This run uses the ASAP7 PDK with modified .lib files. The gates' delay, capacitance and power values were changed, so the results differ from those of the original ASAP7. The other PDK files (.lef, .gds, wire RC) are unchanged.

===== src/rtl/cpu_types_pkg.sv =====
// Shared types for the pipeline sequencing controller: FSM state encoding,
// register-index type and PC mux select values.
package cpu_types_pkg;

  typedef enum logic [2:0] {
    RUN     = 3'd0,
    LDSTALL = 3'd1,
    MEMWAIT = 3'd2,
    REDIR   = 3'd3,
    HALT    = 3'd4
  } pipe_ctrl_state_t;

  typedef logic [4:0] regbits_t;

  localparam logic [1:0] PCSEL_NPC = 2'd0;
  localparam int unsigned LDCNT_W  = 2;

endpackage


===== src/rtl/pipe_ctrl_hazard_detect.sv =====
// Combinational load-use hazard compare between the load in EX and the
// source registers of the instruction sitting in IF/ID.
module hazard_detect
  import cpu_types_pkg::*;
(
  input  regbits_t id_rs_i,
  input  regbits_t id_rt_i,
  input  logic     ex_dren_i,
  input  regbits_t ex_wsel_i,
  output logic     hz_o
);

  // r0 is hardwired zero, so a load targeting it never creates a dependency
  assign hz_o = ex_dren_i && (ex_wsel_i != '0) &&
                ((ex_wsel_i == id_rs_i) || (ex_wsel_i == id_rt_i));

endmodule


===== src/rtl/pipe_ctrl.sv =====
// Pipe register / PC sequencing controller. Optional performance counters
// are built when PIPE_PERF_EN is defined; otherwise they read as zero.
module pipe_ctrl
  import cpu_types_pkg::*;
#(
  parameter int unsigned LDUSE_STALL = 1
) (
  input  logic        clk_i,
  input  logic        rst_i,
  input  logic        ihit_i,
  input  logic        dhit_i,
  input  logic        mem_req_i,
  input  regbits_t    id_rs_i,
  input  regbits_t    id_rt_i,
  input  logic        ex_dren_i,
  input  regbits_t    ex_wsel_i,
  input  logic        ex_redir_i,
  input  logic [1:0]  ex_pcsel_i,
  input  logic        ex_halt_i,
  output logic        pc_en_o,
  output logic [1:0]  pc_sel_o,
  output logic        ifid_en_o,
  output logic        ifid_flush_o,
  output logic        idex_en_o,
  output logic        idex_flush_o,
  output logic        halted_o,
  output logic [31:0] stall_cnt_o,
  output logic [31:0] flush_cnt_o
);

  pipe_ctrl_state_t     state_q, state_d;
  logic [LDCNT_W-1:0]   cnt_q, cnt_d;
  logic [1:0]           redir_q, redir_d;
  logic                 pend_q, pend_d;
  logic                 hz;
`ifdef PIPE_PERF_EN
  logic                 redir_acc;
`endif

  hazard_detect u_hazard_detect (
    .id_rs_i   (id_rs_i),
    .id_rt_i   (id_rt_i),
    .ex_dren_i (ex_dren_i),
    .ex_wsel_i (ex_wsel_i),
    .hz_o      (hz)
  );

  always_ff @(posedge clk_i) begin
    if (rst_i) begin
      state_q <= RUN;
      cnt_q   <= '0;
      redir_q <= PCSEL_NPC;
      pend_q  <= 1'b0;
    end else begin
      state_q <= state_d;
      cnt_q   <= cnt_d;
      redir_q <= redir_d;
      pend_q  <= pend_d;
    end
  end

  assign halted_o = (state_q == HALT) && !rst_i;

  always_comb begin
    pc_en_o      = 1'b0;
    pc_sel_o     = PCSEL_NPC;
    ifid_en_o    = 1'b0;
    ifid_flush_o = 1'b0;
    idex_en_o    = 1'b0;
    idex_flush_o = 1'b0;
    state_d      = state_q;
    cnt_d        = cnt_q;
    redir_d      = redir_q;
    pend_d       = pend_q;
`ifdef PIPE_PERF_EN
    redir_acc    = 1'b0;
`endif
    if (!rst_i) begin
      unique case (state_q)
        HALT: ;
        MEMWAIT: begin
          if (ex_halt_i)   state_d = HALT;
          else if (dhit_i) state_d = pend_q ? REDIR : RUN;
        end
        RUN, LDSTALL, REDIR: begin
          if (ex_halt_i) begin
            state_d = HALT;
          end else if (mem_req_i && !dhit_i) begin
            state_d = MEMWAIT;
            // EX still holds a bubble in REDIR, so only capture from RUN/LDSTALL
            if (ex_redir_i && state_q != REDIR) begin
              redir_d = ex_pcsel_i;
              pend_d  = 1'b1;
`ifdef PIPE_PERF_EN
              redir_acc = 1'b1;
`endif
            end
          end else if (state_q == REDIR) begin
            pc_sel_o     = redir_q;
            pc_en_o      = ihit_i;
            ifid_en_o    = 1'b1;
            idex_en_o    = 1'b1;
            ifid_flush_o = 1'b1;
            idex_flush_o = 1'b1;
            if (ihit_i) begin
              state_d = RUN;
              pend_d  = 1'b0;
            end
          end else if (ex_redir_i) begin
            redir_d      = ex_pcsel_i;
            pc_sel_o     = ex_pcsel_i;
            pc_en_o      = ihit_i;
            ifid_en_o    = 1'b1;
            idex_en_o    = 1'b1;
            ifid_flush_o = 1'b1;
            idex_flush_o = 1'b1;
            state_d      = ihit_i ? RUN : REDIR;
            pend_d       = !ihit_i;
`ifdef PIPE_PERF_EN
            redir_acc    = 1'b1;
`endif
          end else if (state_q == LDSTALL || hz) begin
            idex_en_o    = 1'b1;
            idex_flush_o = 1'b1;
            if (state_q == LDSTALL) begin
              if (cnt_q <= 1) state_d = RUN;
              else            cnt_d   = cnt_q - 1'b1;
            end else if (LDUSE_STALL > 1) begin
              state_d = LDSTALL;
              cnt_d   = LDCNT_W'(LDUSE_STALL - 1);
            end
          end else begin
            pc_en_o      = ihit_i;
            ifid_en_o    = 1'b1;
            ifid_flush_o = !ihit_i;
            idex_en_o    = 1'b1;
            state_d      = RUN;
          end
        end
        default: state_d = RUN;
      endcase
    end
  end

`ifdef PIPE_PERF_EN
  logic [31:0] stall_cnt_q, flush_cnt_q;

  always_ff @(posedge clk_i) begin
    if (rst_i) begin
      stall_cnt_q <= '0;
      flush_cnt_q <= '0;
    end else begin
      if (!pc_en_o && !halted_o) stall_cnt_q <= stall_cnt_q + 32'd1;
      if (redir_acc)             flush_cnt_q <= flush_cnt_q + 32'd1;
    end
  end

  assign stall_cnt_o = stall_cnt_q;
  assign flush_cnt_o = flush_cnt_q;
`else
  assign stall_cnt_o = '0;
  assign flush_cnt_o = '0;
`endif

endmodule


===== config.mk =====
export PLATFORM = asap7
export DESIGN_NAME = pipe_ctrl
export DESIGN_NICKNAME = d
export VERILOG_FILES = /design/src/rtl/cpu_types_pkg.sv /design/src/rtl/pipe_ctrl_hazard_detect.sv /design/src/rtl/pipe_ctrl.sv
export SDC_FILE = /design/constraint.sdc
export NUM_CORES = 1
export LEC_CHECK = 0
export ABC_AREA = 1
export BUFFER_PORTS_ARGS = -buffer_cell BUFx2_ASAP7_75t_R
export CORE_MARGIN = 0.5
export CORE_UTILIZATION = 35
export CORNER = TC
export DETAILED_ROUTE_END_ITERATION = 8
export GPL_ROUTABILITY_DRIVEN = 0
export PLACE_DENSITY_LB_ADDON = 0.15
export SLEW_MARGIN = 15
export SYNTH_ARGS = -nofsm -noshare
export SYNTH_HDL_FRONTEND = slang
export SYNTH_SLANG_ARGS = --single-unit
export TC_NLDM_LIB_FILES = /design/modified/asap7sc7p5t_AO_RVT_TT_nldm_211120.lib /design/modified/asap7sc7p5t_INVBUF_RVT_TT_nldm_220122.lib /design/modified/asap7sc7p5t_OA_RVT_TT_nldm_211120.lib /design/modified/asap7sc7p5t_SIMPLE_RVT_TT_nldm_211120.lib /design/modified/asap7sc7p5t_SEQ_RVT_TT_nldm_220123.lib

===== constraint.sdc =====
# times in ps, capacitances in fF
create_clock -name clk_i -period 280 [get_ports clk_i]
set_clock_uncertainty 20 [all_clocks]
set_input_delay 14 -clock clk_i [delete_from_list [all_inputs] [get_ports clk_i]]
set_output_delay 14 -clock clk_i [all_outputs]
set_load 10 [all_outputs]

===== asap7_excerpts/config.mk =====
# Some lines of asap7/config.mk
# The design's config.mk overrides what is set with ?=.
export DONT_USE_CELLS          = *x1p*_ASAP7* *xp*_ASAP7*
export DONT_USE_CELLS          += SDF* ICG*
export IO_PLACER_H             ?= M4
export IO_PLACER_V             ?= M5
export PLACE_DENSITY ?= 0.60
export MIN_ROUTING_LAYER       ?= M2
export MIN_CLK_ROUTING_LAYER   ?= M4
export MAX_ROUTING_LAYER       ?= M7

===== asap7_excerpts/tech.lef =====
# Some lines of asap7/lef/asap7_tech_1x_201209.lef
LAYER M2
  TYPE ROUTING ;
  DIRECTION HORIZONTAL ;
  WIDTH 0.018 ;
  PITCH 0.045 0.036 ;
END M2
LAYER M3
  TYPE ROUTING ;
  DIRECTION VERTICAL ;
  PITCH 0.036 ;
  WIDTH 0.018 ;
END M3
LAYER M4
  TYPE ROUTING ;
  DIRECTION HORIZONTAL ;
  PITCH 0.048 ;
  WIDTH 0.024 ;
END M4
LAYER M5
  TYPE ROUTING ;
  DIRECTION VERTICAL ;
  PITCH 0.048 ;
  WIDTH 0.024 ;
END M5
LAYER M6
  TYPE ROUTING ;
  DIRECTION HORIZONTAL ;
  PITCH 0.064 ;
  WIDTH 0.032 ;
END M6
LAYER M7
  TYPE ROUTING ;
  DIRECTION VERTICAL ;
  PITCH 0.064 ;
  WIDTH 0.032 ;
  TYPE ROUTING ;
  DIRECTION VERTICAL ;
END M7
# Some lines of asap7/lef/asap7sc7p5t_28_R_1x_220121a.lef
SITE asap7sc7p5t
  CLASS CORE ;
  SIZE 0.054 BY 0.270 ;
END asap7sc7p5t

===== asap7_excerpts/setRC.tcl =====
# Some lines of asap7/setRC.tcl
# kohm/um and fF/um, for estimates until the routed wires are extracted.
set_layer_rc -layer M2 -resistance 4.62311E-02 -capacitance 1.84542E-01
set_layer_rc -layer M3 -resistance 3.63251E-02 -capacitance 1.53955E-01
set_layer_rc -layer M4 -resistance 2.03083E-02 -capacitance 1.89434E-01
set_layer_rc -layer M5 -resistance 1.93005E-02 -capacitance 1.71593E-01
set_layer_rc -layer M6 -resistance 1.18619E-02 -capacitance 1.76146E-01
set_layer_rc -layer M7 -resistance 1.25311E-02 -capacitance 1.47030E-01
set_wire_rc -signal -resistance 3.23151E-02 -capacitance 1.73323E-01
set_wire_rc -clock -resistance 5.13971E-02 -capacitance 1.44549E-01

===== asap7_excerpts/modified/cells.lib =====
/* Modified .lib (not the original ASAP7 values) */
/* Excerpt of the modified library that the flow read. It holds, for a selection of cell families,
   the type with the most instances after synthesis of run 1. Some cells of the worst setup path
   after synthesis of run 1 are included. Delay tables are given for some arcs of that path, cut to
   the rows and columns near its slews and loads. The other tables are samples, cut to their first
   index points. All files have the units and conditions of the first. Other cells, attributes and
   tables are omitted. */
/* /design/modified/asap7sc7p5t_AO_RVT_TT_nldm_211120.lib (modified) */
library (asap7sc7p5t_AO_RVT_TT_nldm_211120) {
  delay_model : table_lookup;
  capacitive_load_unit (1,ff);
  leakage_power_unit : "1pW";
  time_unit : "1ps";
  voltage_unit : "1V";
  nom_voltage : 0.7;
  lu_table_template (delay_template_7x7_x1) {
    variable_1 : input_net_transition;
    variable_2 : total_output_net_capacitance;
  }
  cell (AOI21x1_ASAP7_75t_R) {
    area : 0.11664;
    leakage_power () {
      value : 170.125;
    }
    pin (Y) {
      direction : output;
      function : "(!A1 * !B) + (!A2 * !B)";
      max_capacitance : 23.04;
      timing () {
        related_pin : "A1";
        timing_sense : negative_unate;
        timing_type : combinational;
        cell_rise (delay_template_7x7_x1) {
          index_1 ("5, 10");
          index_2 ("0.36, 0.72, 1.44");
          values ( \
            "8.05951, 9.56674, 12.4629", \
            "9.28971, 10.7826, 13.6961" \
          );
        }
      }
    }
    pin (A1) {
      direction : input;
      capacitance : 1.05689;
      rise_capacitance : 1.04389;
      fall_capacitance : 1.05689;
    }
    pin (A2) {
      direction : input;
      capacitance : 0.915125;
      rise_capacitance : 0.915125;
      fall_capacitance : 0.914342;
    }
    pin (B) {
      direction : input;
      capacitance : 1.07765;
      rise_capacitance : 1.07765;
      fall_capacitance : 1.07578;
    }
  }
}
/* /design/modified/asap7sc7p5t_INVBUF_RVT_TT_nldm_220122.lib (modified) */
library (asap7sc7p5t_INVBUF_RVT_TT_nldm_211120) {
  lu_table_template (delay_template_7x7_x1) {
    variable_1 : input_net_transition;
    variable_2 : total_output_net_capacitance;
  }
  power_lut_template (power_template_7x7_x1) {
    variable_1 : input_transition_time;
    variable_2 : total_output_net_capacitance;
  }
  cell (BUFx2_ASAP7_75t_R) {
    area : 0.0729;
    leakage_power () {
      value : 215.553;
    }
    pin (Y) {
      direction : output;
      function : "A";
      max_capacitance : 92.16;
      timing () {
        related_pin : "A";
        timing_sense : positive_unate;
        timing_type : combinational;
        cell_rise (delay_template_7x7_x1) {
          index_1 ("5, 10");
          index_2 ("1.44, 2.88, 5.76");
          values ( \
            "8.56955, 10.2474, 13.2707", \
            "9.4691, 11.1116, 14.1905" \
          );
        }
      }
      internal_power () {
        related_pin : "A";
        rise_power (power_template_7x7_x1) {
          index_1 ("5, 10");
          index_2 ("1.44, 2.88, 5.76");
          values ( \
            "0.172055, 0.180283, 0.187713", \
            "0.168447, 0.175991, 0.184405" \
          );
        }
      }
    }
    pin (A) {
      direction : input;
      capacitance : 0.619764;
      rise_capacitance : 0.619764;
      fall_capacitance : 0.619707;
    }
  }
  cell (INVx1_ASAP7_75t_R) {
    area : 0.04374;
    leakage_power () {
      value : 79.8077;
    }
    pin (Y) {
      direction : output;
      function : "!A";
      max_capacitance : 46.08;
    }
    pin (A) {
      direction : input;
      capacitance : 0.60133;
      rise_capacitance : 0.60133;
      fall_capacitance : 0.601058;
    }
  }
  cell (INVx4_ASAP7_75t_R) {
    area : 0.08748;
    pin (Y) {
      direction : output;
      function : "!A";
      max_capacitance : 184.32;
      timing () {
        related_pin : "A";
        timing_sense : negative_unate;
        timing_type : combinational;
        cell_fall (delay_template_7x7_x1) {
          index_1 ("10, 20, 40, 80");
          index_2 ("2.88, 5.76, 11.52");
          values ( \
            "7.02401, 9.43091, 13.9114", \
            "9.20305, 12.408, 17.341", \
            "12.0532, 16.5347, 23.1717", \
            "15.6909, 21.8939, 31.1073" \
          );
        }
      }
    }
    pin (A) {
      direction : input;
      capacitance : 2.26636;
      rise_capacitance : 2.26602;
      fall_capacitance : 2.26636;
    }
  }
}
/* /design/modified/asap7sc7p5t_OA_RVT_TT_nldm_211120.lib (modified) */
library (asap7sc7p5t_OA_RVT_TT_nldm_211120) {
  lu_table_template (delay_template_7x7_x1) {
    variable_1 : input_net_transition;
    variable_2 : total_output_net_capacitance;
  }
  cell (OAI21x1_ASAP7_75t_R) {
    area : 0.11664;
    leakage_power () {
      value : 179.309;
    }
    pin (Y) {
      direction : output;
      function : "(!A1 * !A2) + (!B)";
      max_capacitance : 46.08;
      timing () {
        related_pin : "A1";
        timing_sense : negative_unate;
        timing_type : combinational;
        cell_rise (delay_template_7x7_x1) {
          index_1 ("5, 10, 20");
          index_2 ("0.72, 1.44, 2.88");
          values ( \
            "8.16196, 10.4133, 14.8814", \
            "9.36039, 11.6343, 16.1306", \
            "11.8462, 14.2382, 18.7501" \
          );
        }
      }
    }
    pin (A1) {
      direction : input;
      capacitance : 1.22364;
      rise_capacitance : 1.22364;
      fall_capacitance : 1.20676;
    }
    pin (A2) {
      direction : input;
      capacitance : 1.04775;
      rise_capacitance : 1.04775;
      fall_capacitance : 1.04766;
    }
    pin (B) {
      direction : input;
      capacitance : 1.37576;
      rise_capacitance : 1.37341;
      fall_capacitance : 1.37576;
    }
  }
}
/* /design/modified/asap7sc7p5t_SIMPLE_RVT_TT_nldm_211120.lib (modified) */
library (asap7sc7p5t_SIMPLE_RVT_TT_nldm_211120) {
  lu_table_template (delay_template_7x7_x1) {
    variable_1 : input_net_transition;
    variable_2 : total_output_net_capacitance;
  }
  power_lut_template (power_template_7x7_x1) {
    variable_1 : input_transition_time;
    variable_2 : total_output_net_capacitance;
  }
  cell (AND2x2_ASAP7_75t_R) {
    area : 0.08748;
    leakage_power () {
      value : 221.683;
    }
    pin (Y) {
      direction : output;
      function : "(A * B)";
      max_capacitance : 92.16;
    }
    pin (A) {
      direction : input;
      capacitance : 0.65249;
      rise_capacitance : 0.65249;
      fall_capacitance : 0.634639;
    }
    pin (B) {
      direction : input;
      capacitance : 0.710535;
      rise_capacitance : 0.710134;
      fall_capacitance : 0.710535;
    }
  }
  cell (AND2x4_ASAP7_75t_R) {
    area : 0.1458;
    pin (Y) {
      direction : output;
      function : "(A * B)";
      max_capacitance : 184.32;
      timing () {
        related_pin : "B";
        timing_sense : positive_unate;
        timing_type : combinational;
        cell_rise (delay_template_7x7_x1) {
          index_1 ("5, 10");
          index_2 ("11.52, 23.04");
          values ( \
            "21.1232, 29.8114", \
            "22.23, 30.9233" \
          );
        }
      }
    }
    pin (A) {
      direction : input;
      capacitance : 1.38081;
      rise_capacitance : 1.38081;
      fall_capacitance : 1.35019;
    }
    pin (B) {
      direction : input;
      capacitance : 1.33166;
      rise_capacitance : 1.33036;
      fall_capacitance : 1.33166;
    }
  }
  cell (NAND2x1_ASAP7_75t_R) {
    area : 0.08748;
    leakage_power () {
      value : 189.77;
    }
    pin (Y) {
      direction : output;
      function : "(!A) + (!B)";
      max_capacitance : 46.08;
      internal_power () {
        related_pin : "B";
        rise_power (power_template_7x7_x1) {
          index_1 ("5, 10");
          index_2 ("0.72, 1.44, 2.88");
          values ( \
            "0.151238, 0.157254, 0.162127", \
            "0.145288, 0.150002, 0.155454" \
          );
        }
      }
    }
    pin (A) {
      direction : input;
      capacitance : 1.16842;
      rise_capacitance : 1.16842;
      fall_capacitance : 1.12569;
    }
    pin (B) {
      direction : input;
      capacitance : 1.16859;
      rise_capacitance : 1.16683;
      fall_capacitance : 1.16859;
    }
  }
  cell (NAND2x2_ASAP7_75t_R) {
    area : 0.1458;
    pin (Y) {
      direction : output;
      function : "(!A) + (!B)";
      max_capacitance : 92.16;
      timing () {
        related_pin : "B";
        timing_sense : negative_unate;
        timing_type : combinational;
        cell_rise (delay_template_7x7_x1) {
          index_1 ("20, 40");
          index_2 ("1.44, 2.88, 5.76");
          values ( \
            "6.85991, 8.62884, 11.6287", \
            "9.1725, 11.5497, 15.3419" \
          );
        }
      }
    }
    pin (A) {
      direction : input;
      capacitance : 2.26802;
      rise_capacitance : 2.26802;
      fall_capacitance : 2.1801;
    }
    pin (B) {
      direction : input;
      capacitance : 2.40663;
      rise_capacitance : 2.40501;
      fall_capacitance : 2.40663;
    }
  }
  cell (NOR2x1_ASAP7_75t_R) {
    area : 0.08748;
    leakage_power () {
      value : 139.507;
    }
    pin (Y) {
      direction : output;
      function : "(!A * !B)";
      max_capacitance : 46.08;
      timing () {
        related_pin : "A";
        timing_sense : negative_unate;
        timing_type : combinational;
        cell_rise (delay_template_7x7_x1) {
          index_1 ("5, 10, 20");
          index_2 ("0.72, 1.44, 2.88");
          values ( \
            "7.78677, 10.1407, 14.778", \
            "9.04829, 11.4208, 16.0822", \
            "11.0512, 13.6912, 18.3776" \
          );
        }
      }
    }
    pin (A) {
      direction : input;
      capacitance : 1.11151;
      rise_capacitance : 1.06975;
      fall_capacitance : 1.11151;
    }
    pin (B) {
      direction : input;
      capacitance : 1.12907;
      rise_capacitance : 1.12907;
      fall_capacitance : 1.12633;
    }
  }
  cell (OR3x1_ASAP7_75t_R) {
    area : 0.08748;
    leakage_power () {
      value : 204.488;
    }
    pin (Y) {
      direction : output;
      function : "(A) + (B) + (C)";
      max_capacitance : 46.08;
    }
    pin (A) {
      direction : input;
      capacitance : 0.816282;
      rise_capacitance : 0.816282;
      fall_capacitance : 0.813389;
    }
    pin (B) {
      direction : input;
      capacitance : 0.763226;
      rise_capacitance : 0.747605;
      fall_capacitance : 0.763226;
    }
    pin (C) {
      direction : input;
      capacitance : 0.76362;
      rise_capacitance : 0.746543;
      fall_capacitance : 0.76362;
    }
  }
  cell (OR3x2_ASAP7_75t_R) {
    area : 0.10206;
    pin (Y) {
      direction : output;
      function : "(A) + (B) + (C)";
      max_capacitance : 92.16;
      timing () {
        related_pin : "A";
        timing_sense : positive_unate;
        timing_type : combinational;
        cell_fall (delay_template_7x7_x1) {
          index_1 ("5, 10, 20");
          index_2 ("5.76, 11.52, 23.04");
          values ( \
            "37.3899, 46.8612, 63.8571", \
            "38.298, 47.7882, 64.7976", \
            "40.5303, 50.0396, 67.0438" \
          );
        }
      }
    }
    pin (A) {
      direction : input;
      capacitance : 0.816215;
      rise_capacitance : 0.816215;
      fall_capacitance : 0.815189;
    }
    pin (B) {
      direction : input;
      capacitance : 0.760535;
      rise_capacitance : 0.744843;
      fall_capacitance : 0.760535;
    }
    pin (C) {
      direction : input;
      capacitance : 0.801049;
      rise_capacitance : 0.785075;
      fall_capacitance : 0.801049;
    }
  }
  cell (TIELOx1_ASAP7_75t_R) {
    area : 0.04374;
    leakage_power () {
      value : 3.87408;
    }
    pin (L) {
      direction : output;
      function : "0";
    }
  }
  cell (XNOR2x2_ASAP7_75t_R) {
    area : 0.16038;
    leakage_power () {
      value : 598.439;
    }
    pin (Y) {
      direction : output;
      function : "(A * B) + (!A * !B)";
      max_capacitance : 92.16;
      timing () {
        related_pin : "A";
        timing_sense : positive_unate;
        timing_type : combinational;
        when : "B";
        cell_rise (delay_template_7x7_x1) {
          index_1 ("5, 10");
          index_2 ("1.44, 2.88, 5.76");
          values ( \
            "19.8862, 23.2423, 29.0058", \
            "20.9348, 24.2904, 30.055" \
          );
        }
      }
    }
    pin (A) {
      direction : input;
      capacitance : 1.43953;
      rise_capacitance : 1.43322;
      fall_capacitance : 1.43953;
    }
    pin (B) {
      direction : input;
      capacitance : 1.39172;
      rise_capacitance : 1.39172;
      fall_capacitance : 1.23694;
    }
  }
}
/* /design/modified/asap7sc7p5t_SEQ_RVT_TT_nldm_220123.lib (modified) */
library (asap7sc7p5t_SEQ_RVT_TT_nldm_220123) {
  lu_table_template (delay_template_7x7) {
    variable_1 : input_net_transition;
    variable_2 : total_output_net_capacitance;
  }
  power_lut_template (passive_power_template_7x1) {
    variable_1 : input_transition_time;
  }
  cell (DFFHQNx1_ASAP7_75t_R) {
    area : 0.2916;
    leakage_power () {
      value : 323.929;
    }
    pin (QN) {
      direction : output;
      function : "IQN";
      max_capacitance : 46.08;
      timing () {
        related_pin : "CLK";
        timing_sense : non_unate;
        timing_type : rising_edge;
        cell_rise (delay_template_7x7) {
          index_1 ("5, 10");
          index_2 ("2.88, 5.76");
          values ( \
            "53.7254, 65.7023", \
            "55.285, 67.2602" \
          );
        }
      }
    }
    pin (CLK) {
      direction : input;
      capacitance : 0.526957;
      rise_capacitance : 0.526658;
      fall_capacitance : 0.526957;
      internal_power () {
        when : "(!D * !QN)";
        fall_power (passive_power_template_7x1) {
          index_1 ("5, 10");
          values ( \
            "0.384471, 0.382171" \
          );
        }
      }
    }
    pin (D) {
      direction : input;
      capacitance : 0.620292;
      rise_capacitance : 0.620292;
      fall_capacitance : 0.616834;
    }
    ff (IQN,IQNN) {
      clocked_on : "CLK";
      next_state : "!D";
    }
  }
}

Results with the modified .lib:
# Yosys cells after proc, flatten, opt, wreduce, memory -nomap -nowiden
# Cells that the tools add are included.
classes:
  n_addsub: 1
  n_lt_le_gt_ge: 1
  eq_ne: 14
  n_mux: 60
  n_bitwise: 6
  n_reduce_logical: 19
op_table:
  columns: ["op", "count"]
  rows:
  - ["1-bit 2-to-1 mux", 37]
  - ["3-bit 2-to-1 mux", 10]
  - ["2-bit 2-to-1 mux", 12]
  - ["5-bit AND reduction", 3]
  - ["7-bit inequality test (second input constant)", 2]
  - ["5-bit equality test", 2]
  - ["3-bit one-hot mux with 3 select lines", 1]
  - ["8-bit AND reduction", 1]
  - ["3-bit by 2-bit equality test with 1-bit output (second input constant)", 2]
  - ["3-bit inequality test (second input constant)", 2]
  - ["1-bit NOT", 6]
  - ["1-bit logical AND", 5]
  - ["5-bit inequality test (second input constant)", 1]
  - ["5-bit nonzero test", 1]
  - ["3-bit by 1-bit equality test with 1-bit output (second input constant)", 1]
  - ["3-bit equality test (second input constant)", 1]
  - ["1-bit zero test", 3]
  - ["3-bit zero test", 1]
  - ["3-bit by 2-bit inequality test with 1-bit output (second input constant)", 1]
  - ["3-bit nonzero test", 1]
  - ["3-bit OR reduction", 1]
  - ["2-bit by 1-bit <= comparator with 1-bit output (second input constant)", 1]
  - ["1-bit logical OR", 2]
  - ["2-bit by 1-bit inequality test with 1-bit output (second input constant)", 1]
  - ["3 further kinds", 3]
word_totals:
  ff_bits: 8
  inputBits: 25
  out_inout_bits: 72
  word_cells: 105

# Longest topological paths before layout
# Gate-level depths: netlist of run 1.
logic_depth:
  depth_word: 11
  ltp_mapped: 13
  depth_no_buf: 13

# By module
# Synthesis of run 1 repeated with hierarchy kept, for this count alone.
unflattened:
  hier_cells: 215
  area_unflattened_um2: 20.048
modules_own_cells:
  columns: ["module", "instances", "cells_each", "area_each_um2", "seq_area_each_um2"]
  rows:
  - ["pipe_ctrl", 1, 165, 15.878, 2.333]
  - ["hazard_detect", 1, 50, 4.170, 0.000]

# Worst setup path after synthesis of run 1
# OpenSTA, ideal clock, no wires.
synth_timing:
  path_kind: "flip-flop to output port"
  start: "reg state_q[2]"
  end: "out ifid_flush_o"
  arrival_time_ps: 216.7
  required_ps: 246.0
  setup_slack_ps: 29.3
  stages_incl_launch_ff: 9
  n_path_buf: 0
  path_cell_list: "DFFHQNx1 > INVx4 > OR3x2 > NAND2x2 > INVx4 > NAND2x1 > AND2x4 > NAND2x1 > INVx1"
synth_via:
  elab_chain_len: 9
  elab_cells_between_ends: 12
  cone_classes: "eq/ne: 2; mux: 7; reduce/logical: 3"
synth_rtl:
  columns: ["element", "line", "rtl"]
  rows:
  - ["start: declaration", "pipe_ctrl.sv:31", "pipe_ctrl_state_t state_q, state_d;"]
  - ["start signal: assignment", "pipe_ctrl.sv:55", "state_q <= state_d;"]
  - ["3-bit by 1-bit equality test with 1-bit output", "pipe_ctrl.sv:79, pipe_ctrl.sv:122", null]
  - ["1-bit logical OR", "pipe_ctrl.sv:122", "end else if (state_q == LDSTALL || hz) begin"]
  - ["1-bit 2-to-1 mux", "pipe_ctrl.sv:122", null]
  - ["1-bit 2-to-1 mux", "pipe_ctrl.sv:109", "end else if (ex_redir_i) begin"]
  - ["1-bit 2-to-1 mux", "pipe_ctrl.sv:98", "end else if (state_q == REDIR) begin"]
  - ["1-bit 2-to-1 mux", "pipe_ctrl.sv:88", "end else if (mem_req_i && !dhit_i) begin"]
  - ["1-bit 2-to-1 mux", "pipe_ctrl.sv:86", "if (ex_halt_i) begin"]
  - ["1-bit 2-to-1 mux (*)", "pipe_ctrl.sv:79", "unique case (state_q)"]
  - ["1-bit 2-to-1 mux (*)", "pipe_ctrl.sv:78", "if (!rst_i) begin"]
  - ["end: declaration", "pipe_ctrl.sv:23", "output logic ifid_flush_o,"]
# Mark *: on every way between the ends. The rest lies on a longest branch, timed or not.

# Final worst setup path of run 1
layout_timing:
  start: "reg state_q[2]"
  end: "out pc_sel_o[0]"
layout_via:
  elab_chain_len: 6
  elab_cells_between_ends: 9
  cone_classes: "eq/ne: 2; mux: 5; reduce/logical: 2"
layout_rtl:
  columns: ["element", "line", "rtl"]
  rows:
  - ["3-bit by 2-bit equality test with 1-bit output", "pipe_ctrl.sv:79, pipe_ctrl.sv:98", null]
  - ["2-bit 2-to-1 mux", "pipe_ctrl.sv:98", null]
  - ["2-bit 2-to-1 mux", "pipe_ctrl.sv:88", null]
  - ["2-bit 2-to-1 mux", "pipe_ctrl.sv:86", null]
  - ["2-bit 2-to-1 mux (*)", "pipe_ctrl.sv:79", null]
  - ["2-bit 2-to-1 mux (*)", "pipe_ctrl.sv:78", null]
  - ["end: declaration", "pipe_ctrl.sv:21", "output logic [1:0] pc_sel_o,"]
# Marked as above.

# Use of the excerpt's cells after synthesis of run 1
synth_cells_by_type:
  columns: ["cell_type", "count", "total_area_um2"]
  rows:
  - ["BUFx2", 65, 4.738]
  - ["NAND2x1", 47, 4.112]
  - ["INVx1", 37, 1.618]
  - ["DFFHQNx1", 8, 2.333]
  - ["OAI21x1", 5, 0.583]
  - ["NOR2x1", 5, 0.437]
  - ["AOI21x1", 4, 0.467]
  - ["AND2x2", 4, 0.350]
  - ["OR3x1", 4, 0.350]
  - ["XNOR2x2", 3, 0.481]
  - ["INVx4", 3, 0.262]
  - ["NAND2x2", 2, 0.292]
  - ["AND2x4", 1, 0.146]
  - ["OR3x2", 1, 0.102]
  - ["TIELOx1", 1, 0.044]
  - ["other types (13)", 28, 3.441]
  - ["all cells", 218, 19.756]

# Slew, load and delay along the worst setup path after synthesis of run 1
# OpenSTA, ideal clock, no wires.
synth_path_start:
  path_kind: "flip-flop to output port"
  launch_clk_at_ps: 0.0
synth_arcs:
  columns: ["cell_type", "arc", "edge_in_out", "input_slew_ps", "load_cap_fF", "arc_delay_ps", "out_arrival_ps"]
  rows:
  - ["DFFHQNx1", "CLK -> QN", "rise -> rise", 0.0, 5.47, 62.9, 62.9]
  - ["INVx4", "A -> Y", "rise -> fall", 52.5, 3.10, 13.6, 76.5]
  - ["OR3x2", "A -> Y", "fall -> fall", 15.3, 7.19, 41.8, 118.4]
  - ["NAND2x2", "B -> Y", "fall -> rise", 29.2, 4.31, 11.6, 130.0]
  - ["INVx4", "A -> Y", "rise -> fall", 13.8, 4.52, 9.4, 139.4]
  - ["NAND2x1", "A -> Y", "fall -> rise", 10.4, 1.33, 7.6, 146.9]
  - ["AND2x4", "B -> Y", "rise -> rise", 9.5, 12.33, 22.7, 169.7]
  - ["NAND2x1", "B -> Y", "rise -> fall", 23.7, 0.60, 5.2, 174.9]
  - ["INVx1", "A -> Y", "fall -> rise", 5.9, 10.00, 41.8, 216.7]
synth_capture:
  arrival_time_ps: 216.7
  required_ps: 246.0
  setup_slack_ps: 29.3

Results with the modified .lib:
==> flow_metrics.tcl, run 1 <==
set metrics [dict create \
    status "complete, no violations" \
    cp_cell_sequence "INVx4 -> OR3x2 -> NAND2x1 -> INVx1 -> AO22x1 -> AND2x2 -> BUFx2" \
    worstPathRequired_ps 246 \
    synth-seq-cells 8 \
    clock_latency_ps 19 \
    reg2reg_to "state_q[1]" \
    grt_pass1_vias 1355 \
    clock_sinks 8 \
    cts_tree "built" \
    path_clk_slew_ps 9 \
    ctsResizeCount 0 \
    tns_ps 0 \
    rsz0062_at_grt "no" \
    clockPowerShare 0.137 \
    wl_um 296 \
    period_share 0.927 \
    path_max_fanout 5 \
    setup_viol 0 \
    synth_top_cell_area_share 0.240 \
    p_sw_w 0.000116 \
    yosysSeqAreaShare 0.118 \
    wl_m2_um 115 \
    die_w_um 8.51 \
    groute.layer.m2.usage 0.110 \
    grtUsagem3 0.0952 \
    hold_viol_final 0 \
    yosysTopAreaCell "BUFx2" \
    fmax_mhz 3850 \
    final_util 0.407 \
    reg2reg_slack_ps 47 \
    min_from "ex_halt_i" \
    wl_per_cell_um 0.961 \
    io_buffers 32 \
    maxSlewViolCount 0 \
    p_per_area_nw_per_um2 7890 \
    fp-row-count 27 \
    dr_wl_m3_um 115 \
    wl_m4_um 30 \
    p_int_w 0.0000584 \
    ys_warn_count 1 \
    rr_worst_depth 9 \
    cts-root-buf "BUFx2" \
    first_iter_violations 3 \
    h-tree-depth 1 \
    area_growth_pct 12.0 \
    numCtsBuffers 3 \
    combPwrFrac 0.701 \
    cts_hold_buf 3 \
    seqPwrFrac 0.163 \
    crit_path_top_delay_cell "DFFHQNx1" \
    synthDistinctLibCells 28 \
    end_kind "output port" \
    arrival_ps 225 \
    fin_nets 281 \
    drv_cap 0 \
    drcViolationCount 0 \
    critPathMaxStageDelay_ps 67 \
    layout-drive-gt1-share 0.256 \
    grt_busiest_layer "M2" \
    dieArea_um2 72.5 \
    syn_area_um2 19.8 \
    coreArea_um2 54.3 \
    startpoint_type "register" \
    hp-class "in2reg" \
    grt_usage 0.0521 \
    ant_nets 0 \
    syn-mean-instance-area_um2 0.0906 \
    switching_share 0.665 \
    initial_utilization 0.364 \
    ir_worst_vdd_uv 1060 \
    grt_max_degree 9 \
    first_pass_iters 2 \
    num_vias 1418 \
    die_height_um 8.51 \
    grt_first_pass_wirelength_um 477 \
    critPathKind "reg2out" \
    use_m4 0.0149 \
    hold_end "state_q[2]" \
    synthTopCellsByArea "BUFx2 24%, NAND2x1 21%, DFFHQNx1 12%, INVx1 8.2%, NAND3x1 6.5%" \
    fin_crit_ps 259 \
    place_hpwl_um 269 \
    r2r_start "state_q[2]" \
    ios 97 \
    tightest_slew_ps 57.2 \
    via_per_inst 4.60 \
    cts_setup_buffers 0 \
    fin_hold_ws_ps 0.0289 \
    p_leak_nw 25.8 \
    n_antenna_cell 0 \
    clk_path_buf_depth 2 \
    synthCells 218 \
    slew_headroom 0.821 \
    overflow 0 \
    min_path_cells 4 \
    finalPower_w 0.000174 \
]
[critical path: cells and delay by family (launching register included)]
kind,cells,cell delay (ps)
flip-flops,1,67
AND/OR/NAND/NOR,3,65
buffers and inverters,3,43
AO/OA/AOI/OAI,1,29
[how the worst max path moves through the flow]
stage                     from  cells past startpoint  slack [ps]            to
CTS                 state_q[2]                      7          20   pc_sel_o[0]
floorplan           state_q[2]                      8          29  ifid_flush_o
global route        state_q[2]                      7          13   pc_sel_o[1]
global placement    state_q[2]                      7          44   pc_sel_o[1]
detailed placement  state_q[2]                      7          42   pc_sel_o[0]
finish              state_q[2]                      7          21   pc_sel_o[0]
[area by class of cell]
cell class	count	area [um^2]
Clock buffer	3	0.219
Fill cell	354	32.2
Inverter	43	2.07
Multi-Input combinational cell	101	10.6
Sequential cell	8	2.33
Tap cell	54	1.57
Tie cell	64	2.80
Timing Repair Buffer	35	2.55
[routing by layer]
metal | up-vias | part of all wire
M4 | 60 | 0.10
M6 | 0 | 0
M2 | 650 | 0.39
M7 | - | 0
M3 | 112 | 0.39
M1 | 596 | -
M5 | 0 | 0.11
[metrics by stage]
stage / setup slack [ps] / cell area, um^2 / instances
2_1_floorplan: 29.3 / 22.5 / 281
3_3_place_gp: 44.4 / 21.7 / 302
3_5_place_dp: 42.4 / 21.7 / 302
4_1_cts: 20.1 / 22.1 / 308
5_1_grt: 13.1 / 22.1 / 308
6_report: 20.6 / 22.1 / 308
[cell usage after synthesis]
library cell and count:
INVx4 3, NOR2x2 2, INVx3 1, AND2x4 1, INVx2 2, AO22x1 2
OA211x2 2, NAND3x1 8, OR3x2 1, AND3x1 3, INVx1 37, OR2x2 1
NAND2x1 47, AND2x2 4, TIELOx1 1, BUFx2 65, XNOR2x2 3, NOR2x1 5
OA21x2 1, OR3x1 4, NAND2x2 2, AND4x2 1, AND3x4 1, AOI21x1 4
AO21x1 2, OAI21x1 5, DFFHQNx1 8, OR4x2 2
[power by group through the flow]
| stage | registers [W] | clock network (W) | logic (W) |
|---|---|---|---|
| global route | 0.0000286 | 0.0000261 | 0.000126 |
| detailed placement | 0.0000288 | 0 | 0.000121 |
| finish | 0.0000284 | 0.0000238 | 0.000122 |
| global placement | 0.0000288 | 0 | 0.000122 |
| CTS | 0.0000284 | 0.0000245 | 0.000122 |
| floorplan | 0.0000286 | 0 | 0.000123 |
[flip-flops by register name, indices dropped and copies added, names as in the netlist]
| register | flops |
|---|---|
| cnt_q | 2 |
| pend_q | 1 |
| redir_q | 2 |
| state_q | 3 |
[cell usage in the layout, fill, tap and decap left out]
cell | netlist | final
OR3x2 | 1 | 1
AO21x1 | 2 | 2
TIELOx1 | 1 | 64
AND3x1 | 3 | 3
NAND2x2 | 2 | 2
OAI21x1 | 5 | 5
OA21x2 | 1 | 1
NOR2x2 | 2 | 2
AO22x1 | 2 | 2
NAND2x1 | 47 | 47
OR3x1 | 4 | 4
AOI21x1 | 4 | 4
INVx1 | 37 | 37
AND3x4 | 1 | 1
DFFHQNx1 | 8 | 8
OR4x2 | 2 | 2
AND2x4 | 1 | 1
INVx3 | 1 | 1
NOR2x1 | 5 | 5
OA211x2 | 2 | 2
AND4x2 | 1 | 1
INVx4 | 3 | 3
INVx2 | 2 | 2
OR2x2 | 1 | 1
AND2x2 | 4 | 4
NAND3x1 | 8 | 8
XNOR2x2 | 3 | 3
BUFx2 | 65 | 38
[cell families (layout without fill, tap and decap cells)]
family                 after synthesis  after routing  synth area share
AO/OA/AOI/OAI                       16             16            0.0923
XOR/XNOR                             3              3            0.0244
AND/OR/NAND/NOR                     82             82             0.418
buffers and inverters              108             81             0.345
flip-flops                           8              8             0.118
other                                1             64           0.00221
No activity file was read; power rests on OpenSTA's default activity.
==> run 2: changes to the inputs <==
PLACE_DENSITY = 0.71   (was default)
PLACE_DENSITY_LB_ADDON = default   (was 0.15)
Results with the modified .lib:
==> run 2 against run 1 <==
Largest cell class unchanged. Via count decreased by 0.99%. Utilization increased by 0.13 points. Sequential power about the same. Highest routed layer unchanged.
==> flow_metrics.tcl, run 2 (same netlist as run 1, synthesis figures left out) <==
set metrics [dict create \
    numCtsBuffers 3 \
    wl_per_cell_um 0.964 \
    fin_crit_ps 262 \
    coreArea_um2 54.3 \
    setup_viol 0 \
    overflow 0 \
    r2r_start "state_q[2]" \
    grt_max_degree 9 \
    p_per_area_nw_per_um2 7870 \
    pre_cts_slack_ps 41.0 \
    via_per_inst 4.54 \
    worstPathRequired_ps 246 \
    fin_nets 282 \
    grt_first_pass_wirelength_um 483 \
    end_kind "output port" \
    maxSlewViolCount 0 \
    place_hpwl_um 273 \
    io_buffers 32 \
    place_inst 302 \
    startpoint_type "register" \
    cts-root-buf "BUFx2" \
    status "complete, no violations" \
    ctsResizeCount 0 \
    p_leak_nw 26.0 \
    slew_headroom 0.824 \
    rsz0062_at_grt "no" \
    hold_viol_final 0 \
    top_regs "state_q (3), cnt_q (2), redir_q (2)" \
    layout-drive-gt1-share 0.259 \
    drcViolationCount 0 \
    initial_utilization 0.364 \
    regMostFlops "state_q" \
    tns_ps 0 \
    num_vias 1404 \
    ant_nets 0 \
    final_util 0.408 \
    min_from "rst_i" \
    clk_path_buf_depth 2 \
    tightest_slew_ps 56.2 \
    design_area_um2 22.2 \
    fmax_mhz 3820 \
    wl_um 298 \
    h-tree-depth 1 \
    first_pass_iters 2 \
    area_growth_pct 12.3 \
    cts_setup_buffers 0 \
    startpoint "state_q[2]" \
    place_area_um2 21.7 \
    grt_usage 0.0525 \
    final_cells 309 \
    hp-class "in2reg" \
    fp-row-count 27 \
    drv_cap 0 \
    fin_ws_ps 18.4 \
    path_clk_slew_ps 9 \
    n_antenna_cell 0 \
    ios 97 \
    largest_reg_flops 3 \
    die_height_um 8.51 \
    grt_pass1_vias 1367 \
    final_common_cell "TIELOx1" \
    clock_sinks 8 \
    clock_latency_ps 19 \
    arrival_ps 228 \
    ir_worst_vdd_uv 1270 \
    die_w_um 8.51 \
    cts_hold_buf 4 \
    critPathKind "reg2out" \
    cts_tree "built" \
    period_share 0.934 \
    path_max_fanout 5 \
    dieArea_um2 72.5 \
    first_iter_violations 8 \
    mostFrequentLayoutCells "64 x TIELOx1, 47 x NAND2x1, 39 x BUFx2" \
]
-- run 2: changes by cell type in the layout (fill, tap and decap cells not counted) --
| cell | delta |
|---|---|
| BUFx2 | +1 |
-- run 2: layout make-up --
cell class | count | area [um^2]
flip-flops and latches | 8 | 2.33
inverters | 43 | 2.07
multi-input cells | 101 | 10.6
repair buffers | 36 | 2.62
clock buffers | 3 | 0.219
well taps | 54 | 1.57
fillers | 336 | 32.1
tie cells | 64 | 2.80
-- run 2: final timing paths --
kind	slack [ps]	depth (start not counted)	to
setup reg to reg	47	9	state_q[0]
setup / recovery	18	7	pc_sel_o[1]
hold reg to reg	42	2	cnt_q[0]
hold / removal	3	4	state_q[2]
-- run 2: layer usage --
metal  track usage  routed length (um)  up-vias  part of all wire
M5          0.0293                  33        0              0.11
M6               0                   0        0                 0
M2           0.108                 105      613              0.35
M4          0.0197                  33       65              0.11
M7               0                   0        -                 0
M3          0.0994                 125      128              0.42
M1               -                   -      598                 -
-- run 2: power by group --
group | internal, W | switching [W] | total (W)
Sequential | 0.0000258 | 0.00000262 | 0.0000284
Combinational | 0.0000218 | 0.000101 | 0.000122
Clock | 0.0000110 | 0.0000127 | 0.0000237
Total | 0.0000586 | 0.000116 | 0.000175
-- run 2: critical path, stage by stage, from the launching register on --
cell      delay (ps)
DFFHQNx1          67
INVx4             14
OR3x2             43
NAND2x1            8
INVx1             13
AO22x1            30
AND2x2            14
BUFx2             17
-- run 2: through the flow --
step,total power (W),hold slack (ps)
6_report,0.000175,2.57
5_1_grt,0.000181,4.85
4_1_cts,0.000175,2.44
3_5_place_dp,0.000150,4.81
3_3_place_gp,0.000150,4.95
2_1_floorplan,0.000152,-10.3
==> run 3: changes to the inputs <==
RECOVER_POWER = 100   (was default)
Results with the modified .lib:
==> run 3 against run 2 <==
Worst setup slack better by 1.5 ps. Highest routed layer unchanged. Critical path type unchanged. Maximum frequency up 0.57%. Utilization fell by 0.35 points.
==> flow_metrics.tcl, run 3 (same netlist as run 1, synthesis figures left out) <==
set metrics [dict create \
    slew_headroom 0.814 \
    clock_sinks 8 \
    worstPathRequired_ps 246 \
    period_share 0.929 \
    place_inst 302 \
    clk_path_buf_depth 2 \
    num_vias 1409 \
    tightest_slew_ps 59.4 \
    grt_busiest_layer "M2" \
    groute.layer.m2.usage 0.108 \
    place_hpwl_um 273 \
    cts-root-buf "BUFx2" \
    top_regs "state_q (3), cnt_q (2), redir_q (2)" \
    clock_latency_ps 19 \
    critPathKind "reg2out" \
    arrival_ps 226 \
    ant_nets 0 \
    use_m4 0.0197 \
    fin_nets 282 \
    cp_cell_sequence "INVx4 -> OR3x2 -> NAND2x1 -> INVx4 -> NAND2x1 -> AND2x2 -> NAND2x1 -> INVx1 -> BUFx2" \
    grt_first_pass_wirelength_um 483 \
    dieArea_um2 72.5 \
    pre_cts_slack_ps 41.0 \
    regMostFlops "state_q" \
    h-tree-depth 1 \
    final_common_cell "TIELOx1" \
    initial_utilization 0.364 \
    tns_ps 0 \
    grt_max_degree 9 \
    status "complete, no violations" \
    cts_tree "built" \
    crit_buf_inv 4 \
    reg2reg_slack_ps 36 \
    drv_cap 0 \
    area_growth_pct 11.4 \
    grtUsagem3 0.0994 \
    fillers 339 \
    end_kind "output port" \
    grt_usage 0.0525 \
    hold_viol_final 0 \
    wl_per_cell_um 0.971 \
    die_w_um 8.51 \
    critPathMaxStageDelay_ps 67 \
    wl_um 300 \
    ir_worst_vdd_uv 1280 \
    rr_worst_depth 9 \
    path_clk_slew_ps 9 \
    p_leak_nw 25.5 \
    fp-row-count 27 \
    crit_path_top_delay_cell "DFFHQNx1" \
    mostFrequentLayoutCells "64 x TIELOx1, 49 x NAND2x1, 39 x BUFx2" \
    hold_end "state_q[2]" \
    ios 97 \
    setup_viol 0 \
    p_per_area_nw_per_um2 7890 \
    min_path_cells 4 \
    fmax_mhz 3840 \
    numCtsBuffers 3 \
    fin_ws_ps 19.9 \
    overflow 0 \
    min_from "rst_i" \
    grt_pass1_vias 1367 \
    reg2reg_to "state_q[0]" \
    path_max_fanout 5 \
    layout-drive-gt1-share 0.247 \
    first_iter_violations 13 \
    maxSlewViolCount 0 \
    largest_reg_flops 3 \
    hp-class "in2reg" \
    coreArea_um2 54.3 \
    path_common_cell "NAND2x1" \
    first_pass_iters 2 \
    die_height_um 8.51 \
    io_buffers 32 \
    via_per_inst 4.56 \
    n_antenna_cell 0 \
    final_cells 309 \
    fin_crit_ps 260 \
    drcViolationCount 0 \
    rsz0062_at_grt "no" \
    startpoint_type "register" \
    path_delay_family "simple AND/OR/NAND/NOR gates" \
    r2r_start "state_q[2]" \
]
==> run 3: changes by cell type in the layout (fill, tap and decap cells not counted) <==
cell,before,now
NAND2x1,47,49
NAND2x2,2,0
AND2x2,4,5
AND2x4,1,0
INVx1,37,38
INVx2,2,1
==> run 3: tightest hold or removal path, cell delays in order <==
cell and delay, ps:
BUFx2 7, BUFx2 11, AO21x1 14, INVx1 6
==> run 3: routing by layer <==
layer	share of wire	wire, um	vias to the layer above
M4	0.10	31	65
M2	0.36	108	624
M5	0.11	32	0
M6	0	0	0
M1	-	-	598
M7	0	0	-
M3	0.42	127	122
==> run 3: power by group <==
| group | internal (W) | switching [W] | total [W] |
|---|---|---|---|
| registers | 0.0000258 | 0.00000250 | 0.0000283 |
| clock network | 0.0000110 | 0.0000127 | 0.0000238 |
| logic | 0.0000215 | 0.000100 | 0.000122 |
==> run 3: repair_timing <==
| item | 4_1_cts | 5_1_grt |
|---|---|---|
| endpoints found under the hold margin | 2 | 0 |
| setup buffers | 0 | 0 |
| resized for setup | 0 | 0 |
| hold buffers | 4 | 0 |
==> run 3: final cells by class <==
class / instances / area (um^2) / share of cell area
multi-input combinational: 101 / 10.4 / 0.472
tie: 64 / 2.80 / 0.127
sequential: 8 / 2.33 / 0.106
inverter: 43 / 2.06 / 0.0934
tap: 54 / 1.57 / 0.0716
timing repair buffer: 36 / 2.62 / 0.119
clock buffer: 3 / 0.219 / 0.00994
==> run 3: worst max-delay path by stage <==
stage | from | endpoint | slack (ps) | depth (start not counted)
floorplan | state_q[2] | ifid_flush_o | 29 | 8
global placement | state_q[2] | pc_sel_o[0] | 45 | 7
detailed placement | state_q[2] | pc_sel_o[1] | 41 | 7
CTS | state_q[2] | pc_sel_o[1] | 19 | 7
global route | state_q[2] | pc_en_o | 12 | 9
finish | state_q[2] | ifid_flush_o | 20 | 9
==> run 3: per-stage QoR <==
stage	util	cell area [um^2]	hold slack, ps	power (W)
detailed placement	0.399	21.7	4.81	0.000150
global placement	0.399	21.7	4.95	0.000150
CTS	0.408	22.2	2.44	0.000175
global route	0.405	22.0	4.85	0.000180
finish	0.405	22.0	2.97	0.000174
floorplan	-	22.5	-10.3	0.000152
